--- src/rtl/wakeup_pkg.sv ---
`default_nettype none
// +------------------------------------------------------------------+
// | Module  : wakeup_pkg                                             |
// | Brief   : Shared defaults and FSM state type for the wakeup net. |
// | Revision: 1.0 - initial release                                  |
// +------------------------------------------------------------------+
package wakeup_pkg;

  localparam int DEF_ISSUE_NUM = 4;
  localparam int DEF_PRF_WIDTH = 6;
  localparam int DEF_IQ_DEPTH  = 16;
  localparam int MC_CNT_W      = 8;

  typedef enum logic [0:0] {
    IDLE = 1'b0,
    BUSY = 1'b1
  } mc_state_e;

endpackage
`default_nettype wire

--- src/rtl/wakeup_match.sv ---
`default_nettype none
// +------------------------------------------------------------------+
// | Module  : wakeup_match                                           |
// | Brief   : One issue-queue entry's two-source tag CAM against all |
// |           broadcast buses; any matching bus raises the hit.      |
// | Revision: 1.0 - initial release                                  |
// +------------------------------------------------------------------+
module wakeup_match
  import wakeup_pkg::*;
#(
  parameter int ISSUE_NUM = DEF_ISSUE_NUM,
  parameter int PRF_WIDTH = DEF_PRF_WIDTH
) (
  input  logic [ISSUE_NUM-1:0]           wake_v,
  input  logic [ISSUE_NUM*PRF_WIDTH-1:0] wake_tag,
  input  logic [PRF_WIDTH-1:0]           tag1,
  input  logic [PRF_WIDTH-1:0]           tag2,
  output logic                           hit1,
  output logic                           hit2
);

  // OR-reduce the per-bus compares; several buses hitting one tag is harmless
  always_comb begin
    hit1 = 1'b0;
    hit2 = 1'b0;
    for (int j = 0; j < ISSUE_NUM; j++) begin
      if (wake_v[j] && (wake_tag[j*PRF_WIDTH +: PRF_WIDTH] == tag1)) hit1 = 1'b1;
      if (wake_v[j] && (wake_tag[j*PRF_WIDTH +: PRF_WIDTH] == tag2)) hit2 = 1'b1;
    end
  end

endmodule
`default_nettype wire

--- src/rtl/wakeup_net.sv ---
`default_nettype none
// +------------------------------------------------------------------+
// | Module  : wakeup_net                                             |
// | Brief   : Tag broadcast from issue ports (fast ports in the      |
// |           grant cycle, one multi-cycle port delayed by MC_LAT-1) |
// |           and per-entry source readiness tracking with bypass.   |
// | Revision: 1.0 - initial release                                  |
// +------------------------------------------------------------------+
module wakeup_net
  import wakeup_pkg::*;
#(
  parameter int ISSUE_NUM = DEF_ISSUE_NUM,
  parameter int PRF_WIDTH = DEF_PRF_WIDTH,
  parameter int IQ_DEPTH  = DEF_IQ_DEPTH,
  parameter int MC_PORT   = 2,
  parameter int MC_LAT    = 32
) (
  input  logic                           clk,
  input  logic                           rst,
  input  logic                           flush,
  input  logic [ISSUE_NUM-1:0]           grant,
  input  logic [ISSUE_NUM*PRF_WIDTH-1:0] grant_prd,
  input  logic [ISSUE_NUM-1:0]           grant_prd_v,
  input  logic [IQ_DEPTH-1:0]            alloc_v,
  input  logic [IQ_DEPTH*PRF_WIDTH-1:0]  alloc_prs1,
  input  logic [IQ_DEPTH*PRF_WIDTH-1:0]  alloc_prs2,
  input  logic [IQ_DEPTH-1:0]            alloc_rdy1,
  input  logic [IQ_DEPTH-1:0]            alloc_rdy2,
  input  logic [IQ_DEPTH*PRF_WIDTH-1:0]  iq_prs1,
  input  logic [IQ_DEPTH*PRF_WIDTH-1:0]  iq_prs2,
  output logic [IQ_DEPTH-1:0]            prs1_rdy,
  output logic [IQ_DEPTH-1:0]            prs2_rdy,
  output logic [ISSUE_NUM-1:0]           wake_v,
  output logic [ISSUE_NUM*PRF_WIDTH-1:0] wake_tag,
  output logic                           mc_ready,
  output logic                           mc_done
);

  // Count value of the final execution cycle, when the result tag is broadcast
  localparam logic [MC_CNT_W-1:0] LAST_CNT = MC_CNT_W'(MC_LAT - 1);

  mc_state_e             state;
  logic [MC_CNT_W-1:0]   cnt;
  logic                  last;     // registered (state == BUSY && cnt == LAST_CNT)
  logic [PRF_WIDTH-1:0]  lat_tag;
  logic                  lat_v;
  logic                  wake_en;
  logic                  mc_grant;
  logic [IQ_DEPTH-1:0]   hit1;
  logic [IQ_DEPTH-1:0]   hit2;
  logic [IQ_DEPTH-1:0]   rdy1_q;
  logic [IQ_DEPTH-1:0]   rdy2_q;

  // Reset holds every bus quiet; flush squashes the broadcast of its own cycle
  assign wake_en  = ~rst & ~flush;
  assign mc_ready = (state == IDLE) | last;
  assign mc_done  = last;
  assign mc_grant = grant[MC_PORT] & mc_ready;

  // Multi-cycle sequencer; a grant in the final cycle chains straight into a new op
  always_ff @(posedge clk or posedge rst) begin
    if (rst) begin
      state   <= IDLE;
      cnt     <= '0;
      last    <= 1'b0;
      lat_tag <= '0;
      lat_v   <= 1'b0;
    end else if (flush) begin
      state <= IDLE;
      cnt   <= '0;
      last  <= 1'b0;
    end else if (mc_grant) begin
      state   <= BUSY;
      cnt     <= MC_CNT_W'(1);
      last    <= (LAST_CNT == MC_CNT_W'(1));
      lat_tag <= grant_prd[MC_PORT*PRF_WIDTH +: PRF_WIDTH];
      lat_v   <= grant_prd_v[MC_PORT];
    end else if (state == BUSY) begin
      if (last) begin
        state <= IDLE;
        cnt   <= '0;
        last  <= 1'b0;
      end else begin
        cnt  <= cnt + MC_CNT_W'(1);
        last <= ((cnt + MC_CNT_W'(1)) == LAST_CNT);
      end
    end
  end

  for (genvar p = 0; p < ISSUE_NUM; p++) begin : g_bus
    if (p == MC_PORT) begin : g_mc
      assign wake_v[p] = wake_en & last & lat_v & (lat_tag != '0);
      assign wake_tag[p*PRF_WIDTH +: PRF_WIDTH] = rst ? '0 : lat_tag;
    end else begin : g_fast
      logic [PRF_WIDTH-1:0] prd;
      assign prd       = grant_prd[p*PRF_WIDTH +: PRF_WIDTH];
      assign wake_v[p] = wake_en & grant[p] & grant_prd_v[p] & (prd != '0);
      assign wake_tag[p*PRF_WIDTH +: PRF_WIDTH] = rst ? '0 : prd;
    end
  end

  for (genvar i = 0; i < IQ_DEPTH; i++) begin : g_entry
    logic [PRF_WIDTH-1:0] tag1;
    logic [PRF_WIDTH-1:0] tag2;
    // A freshly allocated entry compares its incoming tags so a same-cycle wake is not lost
    assign tag1 = alloc_v[i] ? alloc_prs1[i*PRF_WIDTH +: PRF_WIDTH] : iq_prs1[i*PRF_WIDTH +: PRF_WIDTH];
    assign tag2 = alloc_v[i] ? alloc_prs2[i*PRF_WIDTH +: PRF_WIDTH] : iq_prs2[i*PRF_WIDTH +: PRF_WIDTH];

    wakeup_match #(
      .ISSUE_NUM (ISSUE_NUM),
      .PRF_WIDTH (PRF_WIDTH)
    ) u_match (
      .wake_v   (wake_v),
      .wake_tag (wake_tag),
      .tag1     (tag1),
      .tag2     (tag2),
      .hit1     (hit1[i]),
      .hit2     (hit2[i])
    );
  end

  // Sticky readiness: loaded on allocation (tag 0 is always ready), set by any hit
  always_ff @(posedge clk or posedge rst) begin
    if (rst) begin
      rdy1_q <= '0;
      rdy2_q <= '0;
    end else if (flush) begin
      rdy1_q <= '0;
      rdy2_q <= '0;
    end else begin
      for (int i = 0; i < IQ_DEPTH; i++) begin
        if (alloc_v[i]) begin
          rdy1_q[i] <= alloc_rdy1[i] | hit1[i] | (alloc_prs1[i*PRF_WIDTH +: PRF_WIDTH] == '0);
          rdy2_q[i] <= alloc_rdy2[i] | hit2[i] | (alloc_prs2[i*PRF_WIDTH +: PRF_WIDTH] == '0);
        end else begin
          rdy1_q[i] <= rdy1_q[i] | hit1[i];
          rdy2_q[i] <= rdy2_q[i] | hit2[i];
        end
      end
    end
  end

  // Same-cycle bypass lets a dependent issue back-to-back with its producer
  assign prs1_rdy = rdy1_q | hit1;
  assign prs2_rdy = rdy2_q | hit2;

endmodule
`default_nettype wire
--- config.mk ---
export PLATFORM = asap7
export DESIGN_NAME = wakeup_net
export DESIGN_NICKNAME = d
export VERILOG_FILES = /design/src/rtl/wakeup_pkg.sv /design/src/rtl/wakeup_match.sv /design/src/rtl/wakeup_net.sv
export SDC_FILE = /design/constraint.sdc
export NUM_CORES = 1
export LEC_CHECK = 0
export BUFFER_PORTS_ARGS = -buffer_cell BUFx4_ASAP7_75t_R
export CORE_MARGIN = 1
export CORE_UTILIZATION = 57
export CORNER = BC
export CTS_BUF_LIST = BUFx4_ASAP7_75t_R BUFx8_ASAP7_75t_R
export CTS_CLUSTER_SIZE = 12
export DETAILED_ROUTE_END_ITERATION = 8
export PLACE_DENSITY_LB_ADDON = 0.25
export SYNTH_ARGS = -nofsm -noshare
export SYNTH_HDL_FRONTEND = slang
export SYNTH_SLANG_ARGS = --single-unit
--- constraint.sdc ---
# times in ps, capacitances in fF
create_clock -name clk -period 270 [get_ports clk]
set_input_delay 40.5 -clock clk [delete_from_list [all_inputs] [get_ports clk]]
set_output_delay 40.5 -clock clk [all_outputs]
set_load 2 [all_outputs]
==> results of run 1 <==
## power by group through the flow
stage / Combinational, uW / Clock [uW] / Sequential, uW
3_3_place_gp: 2190 / 0 / 243
3_5_place_dp: 2220 / 0 / 242
4_1_cts: 2260 / 185 / 235
5_1_grt: 2340 / 194 / 237
2_1_floorplan: 1700 / 0 / 240
6_report: 2280 / 187 / 236
## worst reg2reg max path, delay by kind of cell (launching register included)
family                 cells  stage delay (ps)
AO/OA/AOI/OAI              2               43
XOR/XNOR                   1               24
flip-flops                 1               48
AND/OR/NAND/NOR            2               39
buffers and inverters      5               83
## cells by family after synthesis
family          Yosys count  synth area share
flops                    49            0.0721
compound gates          350             0.148
xor+xnor                769             0.480
other cells               1          0.000170
simple gates            639             0.231
buf+inv                 215            0.0691
## final timing paths
| check | startpoint | endpoint | slack (ps) | depth (start not counted) |
|---|---|---|---|---|
| max in group asynchronous | rst | rdy1_q[13] | 206 | 3 |
| min | grant_prd[17] | lat_tag[5] | 6 | 2 |
| max | lat_tag[5] | prs2_rdy[1] | -42 | 8 |
| min in group asynchronous | rst | rdy2_q[14] | 18 | 3 |
| min reg2reg | lat_v | lat_v | 53 | 2 |
| max reg2reg | lat_tag[4] | rdy1_q[15] | 21 | 10 |
## layer usage
layer | track usage | wire [um] | vias to the layer above
M1 | - | - | 8298
M2 | 0.382 | 2560 | 11999
M3 | 0.363 | 3900 | 2135
M4 | 0.0700 | 1370 | 363
M5 | 0.0502 | 411 | 0
M6 | 0 | 0 | 0
M7 | 0 | 0 | -
## cell type report
class                   count  area (um2)
inverters                  93        4.21
clock inverters             3       0.510
tie cells                  49        2.14
clock buffers               5       0.510
flip-flops and latches     49        18.6
repair buffers            820        86.9
fillers                  2201         108
multi-input cells        1758         222
well taps                 156        4.55
## sequential cells by signal (all words and copies together) (netlist names)
register	cells
lat_tag	6
rdy2_q	16
cnt	8
lat_v	1
state	1
mc_done	1
rdy1_q	16
## through the flow
step,instances,utilization
2_1_floorplan,2071,-
3_3_place_gp,2888,0.744
3_5_place_dp,2888,0.744
4_1_cts,2923,0.755
5_1_grt,2933,0.758
6_report,2933,0.758
## layout by cell type, fill, tap and decap left out, types with 63 or more instances in the layout
cell type  instances
AND3x1           103
XNOR2x2          739
AO32x1            63
BUFx4            502
INVx1             92
OR3x1             74
AND4x1           135
BUFx6f           107
BUFx3            174
AO21x1           203
AND2x2           257
## timing repair
action,in CTS,in global routing
hold buffers,1,0
pin swaps,90,40
setup buffers,20,8
cloned,6,2
gates resized for setup,62,8
hold endpoints to repair,1,0
setup endpoints to repair,33,33
==> key figures, run 1 <==
Critical path
  • Worst Setup Start Kind: register
  • Critical path arrival: 271 ps
  • Cell Chain, Critical Path: AND4x1, AND3x1, NOR2x2, BUFx6f, BUFx6f, AO32x1, OR3x1, BUFx4f
  • Worst EP required: 230 ps
  • CP dominant cell by count: BUFx6f
  • Worst Path Buf+Inv: 3
  • Slowest stage cell, crit path: DFFASRHQNx1
  • Crit path largest cell delay: 49 ps
  • Crit path capture type: output pin
  • Critical setup path kind: register to output pin
  • Critical path peak fanout: 5
  • Critical path's top delay family: simple AND/OR/NAND/NOR gates

Power and ir drop
  • Sequential share of power: 0.087
  • Sw frac: 0.354
  • Power Dens Cells: 7980 nW/um2
  • Comb power frac: 0.844
  • Worst VDD drop: 0.00379 V
  • Net switching power: 958 uW
  • Leakage Power: 0.275 uW
  • Total Power: 2700 uW
  • Clock power share: 0.069
  • Internal: 1750 uW

Synthesis
  • Yosys cell types: 28
  • Mapped Area: 258 um2
  • Synth Flop Type: DFFASRHQNx1
  • Top cells by instance count after synthesis: XNOR2x2 (739), AND2x2 (257), AO21x1 (203), AND4x1 (135), AND3x1 (103)
  • Cell count after synthesis: about 2000
  • Top cell type's share of synthesized area: 0.460
  • Dominant cells by area after synthesis: XNOR2x2 (46%), AND2x2 (8.7%), DFFASRHQNx1 (7.2%)
  • Sequential share of the synthesized area: 0.0721
  • Mean Syn Cell Area: around 0.13 um2
  • #FFs+latches synth: 49
  • Top-count cell post-synth: XNOR2x2
  • Area leader, netlist: XNOR2x2
  • Ys async rst share: 1.00
  • Ys Warns: 1

Outcome
  • Failing checks: setup timing
  • Outcome: complete, but fails checks

STA
  • Worst hold slack: 5.64 ps
  • Min cycle time layout: 312 ps
  • Final setup TNS: -1191 ps
  • Final setup margin: -41.9 ps
  • Final hold vios: 0
  • Crit share post-route: 1.16
  • Final Max Tran Viols: 0
  • Worst relative slew slack: 0.686
  • RSZ-0062 raised after global routing: true
  • Clock skew: 3.39 ps
  • Achievable Freq: 3210 MHz
  • Setup-failing EPs final: 32
  • Worst Tran Pin Value: 101 ps

CTS
  • Reg clk slew, reported paths: 30 ps
  • H-tree depth: 2
  • CTS Buffer Depth: 2
  • Clock sinks: 49
  • Worst-skew pair later-pin latency: 52 ps
  • Total CTS buffers: 5
  • Root buffer cell: BUFx4
  • CTS tree: done

Global route
  • Grt ovf: 0
  • Largest net degree at the start of global routing: 34
  • First-pass GRT wire length: ~12 mm
  • Vias in the first global route: 21645
  • Total GRT Usage: 0.178

Placement
  • Placed cell areas: 333 um2
  • GPL Wtd Cong: 0.615
  • Post-DP HPWL: 6.63 mm
  • Place WS: -16.5 ps
  • Buffers on Ports: ~530

Drt
  • Vias per cell: roughly 8
  • WL final: 8.25 mm
  • Wire per inst: 2.81 um
  • Detail Route Antenna Nets: 0
  • 1st-iter DRT viols: 395
  • Drt drc: 0
  • DR vias: 22795
  • 1st-pass router iterations: 4

Finish
  • Layout area overhead: 31.6%
  • Antenna Cells: 0
  • NumNets Final: 3243
  • Finished Cell Area: 339 um2
  • Share of cells above drive strength 1: 0.683

Hold path
  • Hold Crit Class: input port to register

Floorplan
  • Initial core utilization: 0.576
  • Core Box Area: 447 um2
  • Die height: 23.3 um
  • Io pins: 529
  • Standard-cell rows: 78
  • Full die area: 541 um2
  • Die Width: approximately 23 um

Run
  • Max Cap Viol: 0
No activity file was read; power rests on OpenSTA's default activity.
==> run 2, diff against run 1 <==
--- a/config.mk
+++ b/config.mk
@@ -5,9 +5,10 @@
 export SDC_FILE = /design/constraint.sdc
 export NUM_CORES = 1
 export LEC_CHECK = 0
+export ABC_AREA = 1
 export BUFFER_PORTS_ARGS = -buffer_cell BUFx4_ASAP7_75t_R
 export CORE_MARGIN = 1
-export CORE_UTILIZATION = 57
+export CORE_UTILIZATION = 60
 export CORNER = BC
 export CTS_BUF_LIST = BUFx4_ASAP7_75t_R BUFx8_ASAP7_75t_R
 export CTS_CLUSTER_SIZE = 12
==> run 2 against run 1 <==
  * The flow still finishes with violations (setup timing)
  * Synthesized area rose by 86%
  * Via count rose by 100%
  * Largest power group unchanged
  * Setup slack worse by 14 ps
  * Sequential power up 3%
  * Highest routed layer is now M6
  * Critical path depth grew 3
  * Sequential share of layout area is 2.3 points lower
==> key figures, run 2 <==
Drt
  • Wire per inst: around 2.8 um
  • WL final: 16.2 mm
  • DR vias: 46266
  • 1st-iter DRT viols: 630
  • Drt drc: 0
  • Vias per cell: 7.88
  • 1st-pass router iterations: 4
  • DR WL M4: 3.02 mm
  • WL M2: 4.60 mm
  • Detail Route Antenna Nets: 0
  • WL M3: 7.86 mm

Placement
  • Post-DP HPWL: 13.4 mm
  • GPL Wtd Cong: 0.654
  • Inst Count DP: ~5800
  • Buffers on Ports: approximately 530

Synthesis
  • Top-count cell post-synth: NAND2x1
  • Synth Flop Type: DFFASRHQNx1
  • Top cells by instance count after synthesis: NAND2x1 (1387), OAI21x1 (1253), NOR2x1 (885), INVx1 (385), BUFx2 (170)
  • Mean Syn Cell Area: 0.0989 um2
  • Cell count after synthesis: 4841
  • Dominant cells by area after synthesis: OAI21x1 (31%), NAND2x1 (25%), NOR2x1 (16%)
  • Ys Warns: 1
  • Mapped Area: 479 um2
  • Area leader, netlist: OAI21x1
  • Top cell type's share of synthesized area: 0.305
  • Sequential share of the synthesized area: 0.0388
  • #FFs+latches synth: 49
  • Yosys cell types: 30
  • Ys async rst share: 1.00

CTS
  • Worst-skew pair later-pin latency: 46 ps
  • CTS Buffer Depth: 2
  • Reg clk slew, reported paths: 22 ps
  • H-tree depth: 2
  • Root buffer cell: BUFx8
  • Total CTS buffers: 5
  • Hold buffer count at cts: 0
  • Clock sinks: 49
  • CTS tree: done

Floorplan
  • Standard-cell rows: 104
  • Die Width: 30.2 um
  • Die height: 30.2 um
  • Io pins: about 530
  • Full die area: 915 um2
  • Initial core utilization: 0.605
  • Core Box Area: 792 um2

STA
  • Final Max Tran Viols: 0
  • Final hold vios: 0
  • Setup-failing EPs final: 32
  • Crit share post-route: 1.21
  • Achievable Freq: 3070 MHz
  • Worst relative slew slack: 0.553
  • RSZ-0062 raised after global routing: true
  • Final setup margin: -55.6 ps
  • Worst Tran Pin Value: 143 ps
  • Final setup TNS: -1421 ps
  • Clock skew: 2.71 ps
  • Min cycle time layout: 326 ps

Critical path
  • Slowest stage cell, crit path: DFFASRHQNx1
  • Worst EP required: 230 ps
  • Critical setup path kind: register to output pin
  • Worst Path Buf+Inv: 2
  • Critical path arrival: 285 ps
  • Flop-to-flop setup slack: around 15 ps
  • Crit path largest cell delay: 60 ps
  • Critical path's top delay family: simple AND/OR/NAND/NOR gates
  • Crit path capture type: output pin
  • CP dominant cell by count: NAND2x1
  • Worst Setup Start Kind: register
  • Critical path peak fanout: 17
  • Cell Chain, Critical Path: NOR2x2, BUFx10, OAI21x1, NAND2x1, NAND2x1, NOR2x1, NAND2x1, NAND2x1, NOR2x1, NAND2x1, BUFx4f

Global route
  • Grt ovf: 0
  • First-pass GRT wire length: 23.5 mm
  • Vias in the first global route: 41144
  • Total GRT Usage: 0.208
  • Largest net degree at the start of global routing: 35

Finish
  • Largest registers: rdy1_q: 16 flops, rdy2_q: 16 flops, cnt: 8 flops
  • Commonest non-fill, non-tap cell in the layout: NAND2x1
  • Area of the multi-input gates: 423 um2
  • NumNets Final: roughly 6100
  • Share of cells above drive strength 1: 0.230
  • Fin cells: 5871
  • Sequential cell area: 18.6 um2
  • Fill cells: 4555
  • Antenna Cells: 0
  • Commonest cells after routing, fill and taps aside: NAND2x1 (1379), OAI21x1 (1253), NOR2x1 (880)
  • Layout area overhead: 20.8%
  • Final core utilization: 0.730

Power and ir drop
  • Power Dens Cells: approximately 6400 nW/um2
  • Worst VDD drop: 0.00435 V
  • Leakage Power: 0.386 uW
  • Total Power: 3720 uW

Hold path
  • Hold Crit Class: input port to register

Outcome
  • Failing checks: setup timing
  • Outcome: complete, but fails checks

Run
  • Max Cap Viol: 0
[run 2: worst register-to-register path, stage by stage, from the launching register on]
cell,delay (ps)
DFFASRHQNx1,60
NOR2x2,22
BUFx10,24
OAI21x1,40
NAND2x1,12
NAND2x1,9
NOR2x1,11
NAND2x1,8
NAND2x1,9
NOR2x1,13
BUFx3,17
BUFx3,12
AOI21x1,8
[run 2: per-stage QoR]
stage                     setup slack [ps]  area, um2  hold WS (ps)
after global placement               -31.2        569          41.3
after floorplan                      0.815        481          40.3
final                                -55.6        578          10.7
after CTS                            -44.1        575          6.96
after detailed placement             -30.5        569          41.8
after global routing                 -56.8        578          8.17
[run 2: report_power, final]
| part | total [uW] | internal [uW] | leakage (uW) | switching (uW) |
|---|---|---|---|---|
| Sequential | 243 | 218 | 0.00535 | 25.6 |
| Clock | 255 | 95.9 | 0.00104 | 159 |
| Combinational | 3220 | 1290 | 0.379 | 1930 |
| Total | 3720 | 1610 | 0.386 | 2120 |
[run 2: cells by family (layout without fill, tap and decap cells)]
| group | Yosys count | after routing | synth area share |
|---|---|---|---|
| other cells | 1 | 49 | 0.0000914 |
| xor+xnor | 100 | 100 | 0.0335 |
| simple gates | 2617 | 2617 | 0.500 |
| flops | 49 | 49 | 0.0388 |
| buf+inv | 643 | 1364 | 0.0783 |
| compound gates | 1431 | 1431 | 0.349 |
[run 2: what timing repair did]
action	CTS	global route
gates resized for setup	51	34
endpoints found under the setup margin	32	32
cloned	1	2
setup buffers	19	18
pin swaps	99	48
[run 2: worst paths after layout]
path	startpoint	end	depth (start not counted)
max	lat_tag[1]	prs2_rdy[0]	11
min	grant_prd_v[2]	lat_v	2
max reg2reg	lat_tag[1]	rdy2_q[13]	12
min reg2reg	cnt[7]	cnt[7]	1
max in group asynchronous	rst	cnt[0]	3
min in group asynchronous	rst	rdy2_q[1]	3
[run 2: cell type report]
cell class | count | share of cell area
Clock buffer | 5 | 0.00151
Clock inverter | 3 | 0.000958
Inverter | 391 | 0.0303
Multi-Input combinational cell | 4148 | 0.732
Sequential cell | 49 | 0.0321
Tap cell | 261 | 0.0132
Tie cell | 49 | 0.00371
Timing Repair Buffer | 965 | 0.186
[run 2: routing by layer]
layer	vias up	share of wire	track usage
M7	-	0	0
M6	0	0.0012	0
M5	24	0.042	0.0545
M4	597	0.19	0.0734
M3	4273	0.49	0.432
M2	24321	0.28	0.446
M1	17051	-	-
==> run 3, diff against run 2 <==
--- a/config.mk
+++ b/config.mk
@@ -14,6 +14,7 @@
 export CTS_CLUSTER_SIZE = 12
 export DETAILED_ROUTE_END_ITERATION = 8
 export PLACE_DENSITY_LB_ADDON = 0.25
+export SETUP_SLACK_MARGIN = 15.0
 export SYNTH_ARGS = -nofsm -noshare
 export SYNTH_HDL_FRONTEND = slang
 export SYNTH_SLANG_ARGS = --single-unit
==> run 3 against run 2 <==
  * The run still ends with setup timing unresolved
  * Flip-flop and latch count unchanged
  * Count of clock-buffer cells in the layout unchanged
  * First-iteration DRC count decreased by 0.79%
  * Clock skew increased by 2.5 ps
  * Clock power decreased by 2%
  * Critical path depth increased by 2
  * Die area unchanged
  * Register-to-register slack got worse by 9 ps
  * Setup slack improved by 3.6 ps
  * Critical path type unchanged
  * Highest routed layer is now M7
==> key figures, run 3 (synthesized netlist as in run 2, its figures left out) <==
Critical path
  • Worst Setup Start Kind: register
  • Critical path arrival: 282 ps
  • Crit path capture type: output pin
  • Worst EP required: 230 ps
  • Slowest stage cell, crit path: DFFASRHQNx1
  • Critical path peak fanout: 8
  • Worst reg2reg startpoint: lat_tag[5]
  • Critical setup path kind: register to output pin
  • CP dominant cell by count: NAND2x1
  • Critical Path Start: lat_tag[5]
  • Cell Chain, Critical Path: BUFx3, NAND2x1, NOR2x1, AOI21x1, BUFx6f, BUFx12f, OAI21x1, NOR2x1, NAND2x1, NAND2x1, NOR2x1, NAND2x1, BUFx4
  • Crit path largest cell delay: around 54 ps

CTS
  • Total CTS buffers: 5
  • CTS Buffer Depth: 2
  • Reg clk slew, reported paths: 24 ps
  • Clock sinks: 49
  • Root buffer cell: BUFx8
  • H-tree depth: 2
  • CTS tree: done
  • Hold buffer count at cts: 0
  • Worst-skew pair later-pin latency: between 40 and 50 ps

STA
  • Final hold vios: 0
  • Clock skew: approximately 5.2 ps
  • RSZ-0062 raised after global routing: true
  • Min cycle time layout: 322 ps
  • Setup-failing EPs final: 32
  • Worst relative slew slack: 0.647
  • Worst Tran Pin Value: 113 ps
  • Final setup margin: -52.0 ps
  • Crit share post-route: 1.19
  • Achievable Freq: 3110 MHz
  • Final Max Tran Viols: 0
  • Worst hold slack: about 8.3 ps

Finish
  • Commonest non-fill, non-tap cell in the layout: NAND2x1
  • Final core utilization: 0.732
  • Fill cells: ~4500
  • Largest registers: rdy1_q: 16 flops, rdy2_q: 16 flops, cnt: 8 flops
  • Commonest cells after routing, fill and taps aside: NAND2x1 (1380), OAI21x1 (1253), NOR2x1 (881)
  • Fin cells: 5878
  • Antenna Cells: 0
  • Share of cells above drive strength 1: 0.231
  • NumNets Final: 6083
  • Layout area overhead: 21.0%

Placement
  • Post-DP HPWL: 13.4 mm
  • Inst Count DP: 5810
  • GPL Wtd Cong: 0.668
  • Buffers on Ports: around 530

Drt
  • DR vias: 46801
  • WL final: 16.5 mm
  • 1st-pass router iterations: 5
  • Vias per cell: 7.96
  • Detail Route Antenna Nets: 0
  • Wire per inst: 2.80 um
  • 1st-iter DRT viols: 625
  • Drt drc: 0

Hold path
  • Hold Crit Class: input port to register
  • Hold_sp: grant_prd_v[2]

Global route
  • First-pass GRT wire length: between 20 and 25 mm
  • Vias in the first global route: 40857
  • Largest net degree at the start of global routing: 35
  • Total GRT Usage: 0.210
  • Grt ovf: 0

Power and ir drop
  • Clock power share: 0.067
  • Net switching power: roughly 2100 uW
  • Comb power frac: 0.869
  • Power Dens Cells: ~6500 nW/um2
  • Total Power: between 3000 and 4000 uW
  • Sw frac: 0.567
  • Internal: 1620 uW
  • Sequential share of power: 0.064
  • Leakage Power: ~0.39 uW
  • Worst VDD drop: 0.00462 V

Floorplan
  • Core Box Area: a little under 800 um2
  • Io pins: ~530
  • Initial core utilization: 0.605
  • Standard-cell rows: between 100 and 150
  • Full die area: 915 um2
  • Die height: 30.2 um
  • Die Width: 30.2 um

Run
  • Max Cap Viol: 0

Outcome
  • Failing checks: setup timing
  • Outcome: complete, but fails checks
[run 3: final cells by class]
cell class,instances,area (um2),share of cell area
multi-input combinational,4148,423,0.731
timing repair buffer,972,109,0.188
sequential,49,18.6,0.0321
inverter,391,17.5,0.0302
tap,261,7.61,0.0131
tie,49,2.14,0.00370
clock buffer,5,0.875,0.00151
clock inverter,3,0.525,0.000906
[run 3: per-layer routing]
layer,GRT usage,vias to the layer above,wire length (um)
M1,-,17065,-
M2,0.463,24511,4640
M3,0.430,4561,7850
M4,0.0713,630,3190
M5,0.0535,32,747
M6,0.00101,2,36
M7,0,-,1
[run 3: final timing paths]
path,slack (ps),to,depth (start not counted)
min in group asynchronous,35,rdy1_q[8],3
setup reg to reg,6,rdy2_q[9],15
setup / recovery,-52,prs2_rdy[15],13
max in group asynchronous,195,cnt[0],3
hold reg to reg,42,cnt[7],1
hold / removal,8,lat_v,2
[run 3: repair_timing]
item                       in CTS  in global routing
setup buffers                  31                 24
pin swaps                     131                 60
cloned                          3                  2
setup endpoints to repair      33                 38
resized for setup              73                 25
[run 3: power groups by stage]
| stage | clock network, uW | registers [uW] | logic [uW] |
|---|---|---|---|
| 3_5_place_dp | 0 | 250 | 3110 |
| 2_1_floorplan | 0 | 243 | 2250 |
| 3_3_place_gp | 0 | 251 | 3090 |
| 6_report | 251 | 240 | 3260 |
| 4_1_cts | 253 | 239 | 3190 |
| 5_1_grt | 261 | 241 | 3350 |
[run 3: critical path: cells and delay by family, from the launching register on]
kind	cells	cell delay, ps
buffers and inverters	4	73
AND/OR/NAND/NOR	7	73
AO/OA/AOI/OAI	2	24
flip-flops	1	54
[run 3: stage by stage]
step           area, um2  setup TNS [ps]  worst slack, ps
2_1_floorplan        482               0             3.41
3_3_place_gp         568            -716            -26.8
3_5_place_dp         568            -755            -26.4
4_1_cts              576           -1304            -45.3
5_1_grt              579           -1587            -55.7
6_report             579           -1426            -52.0
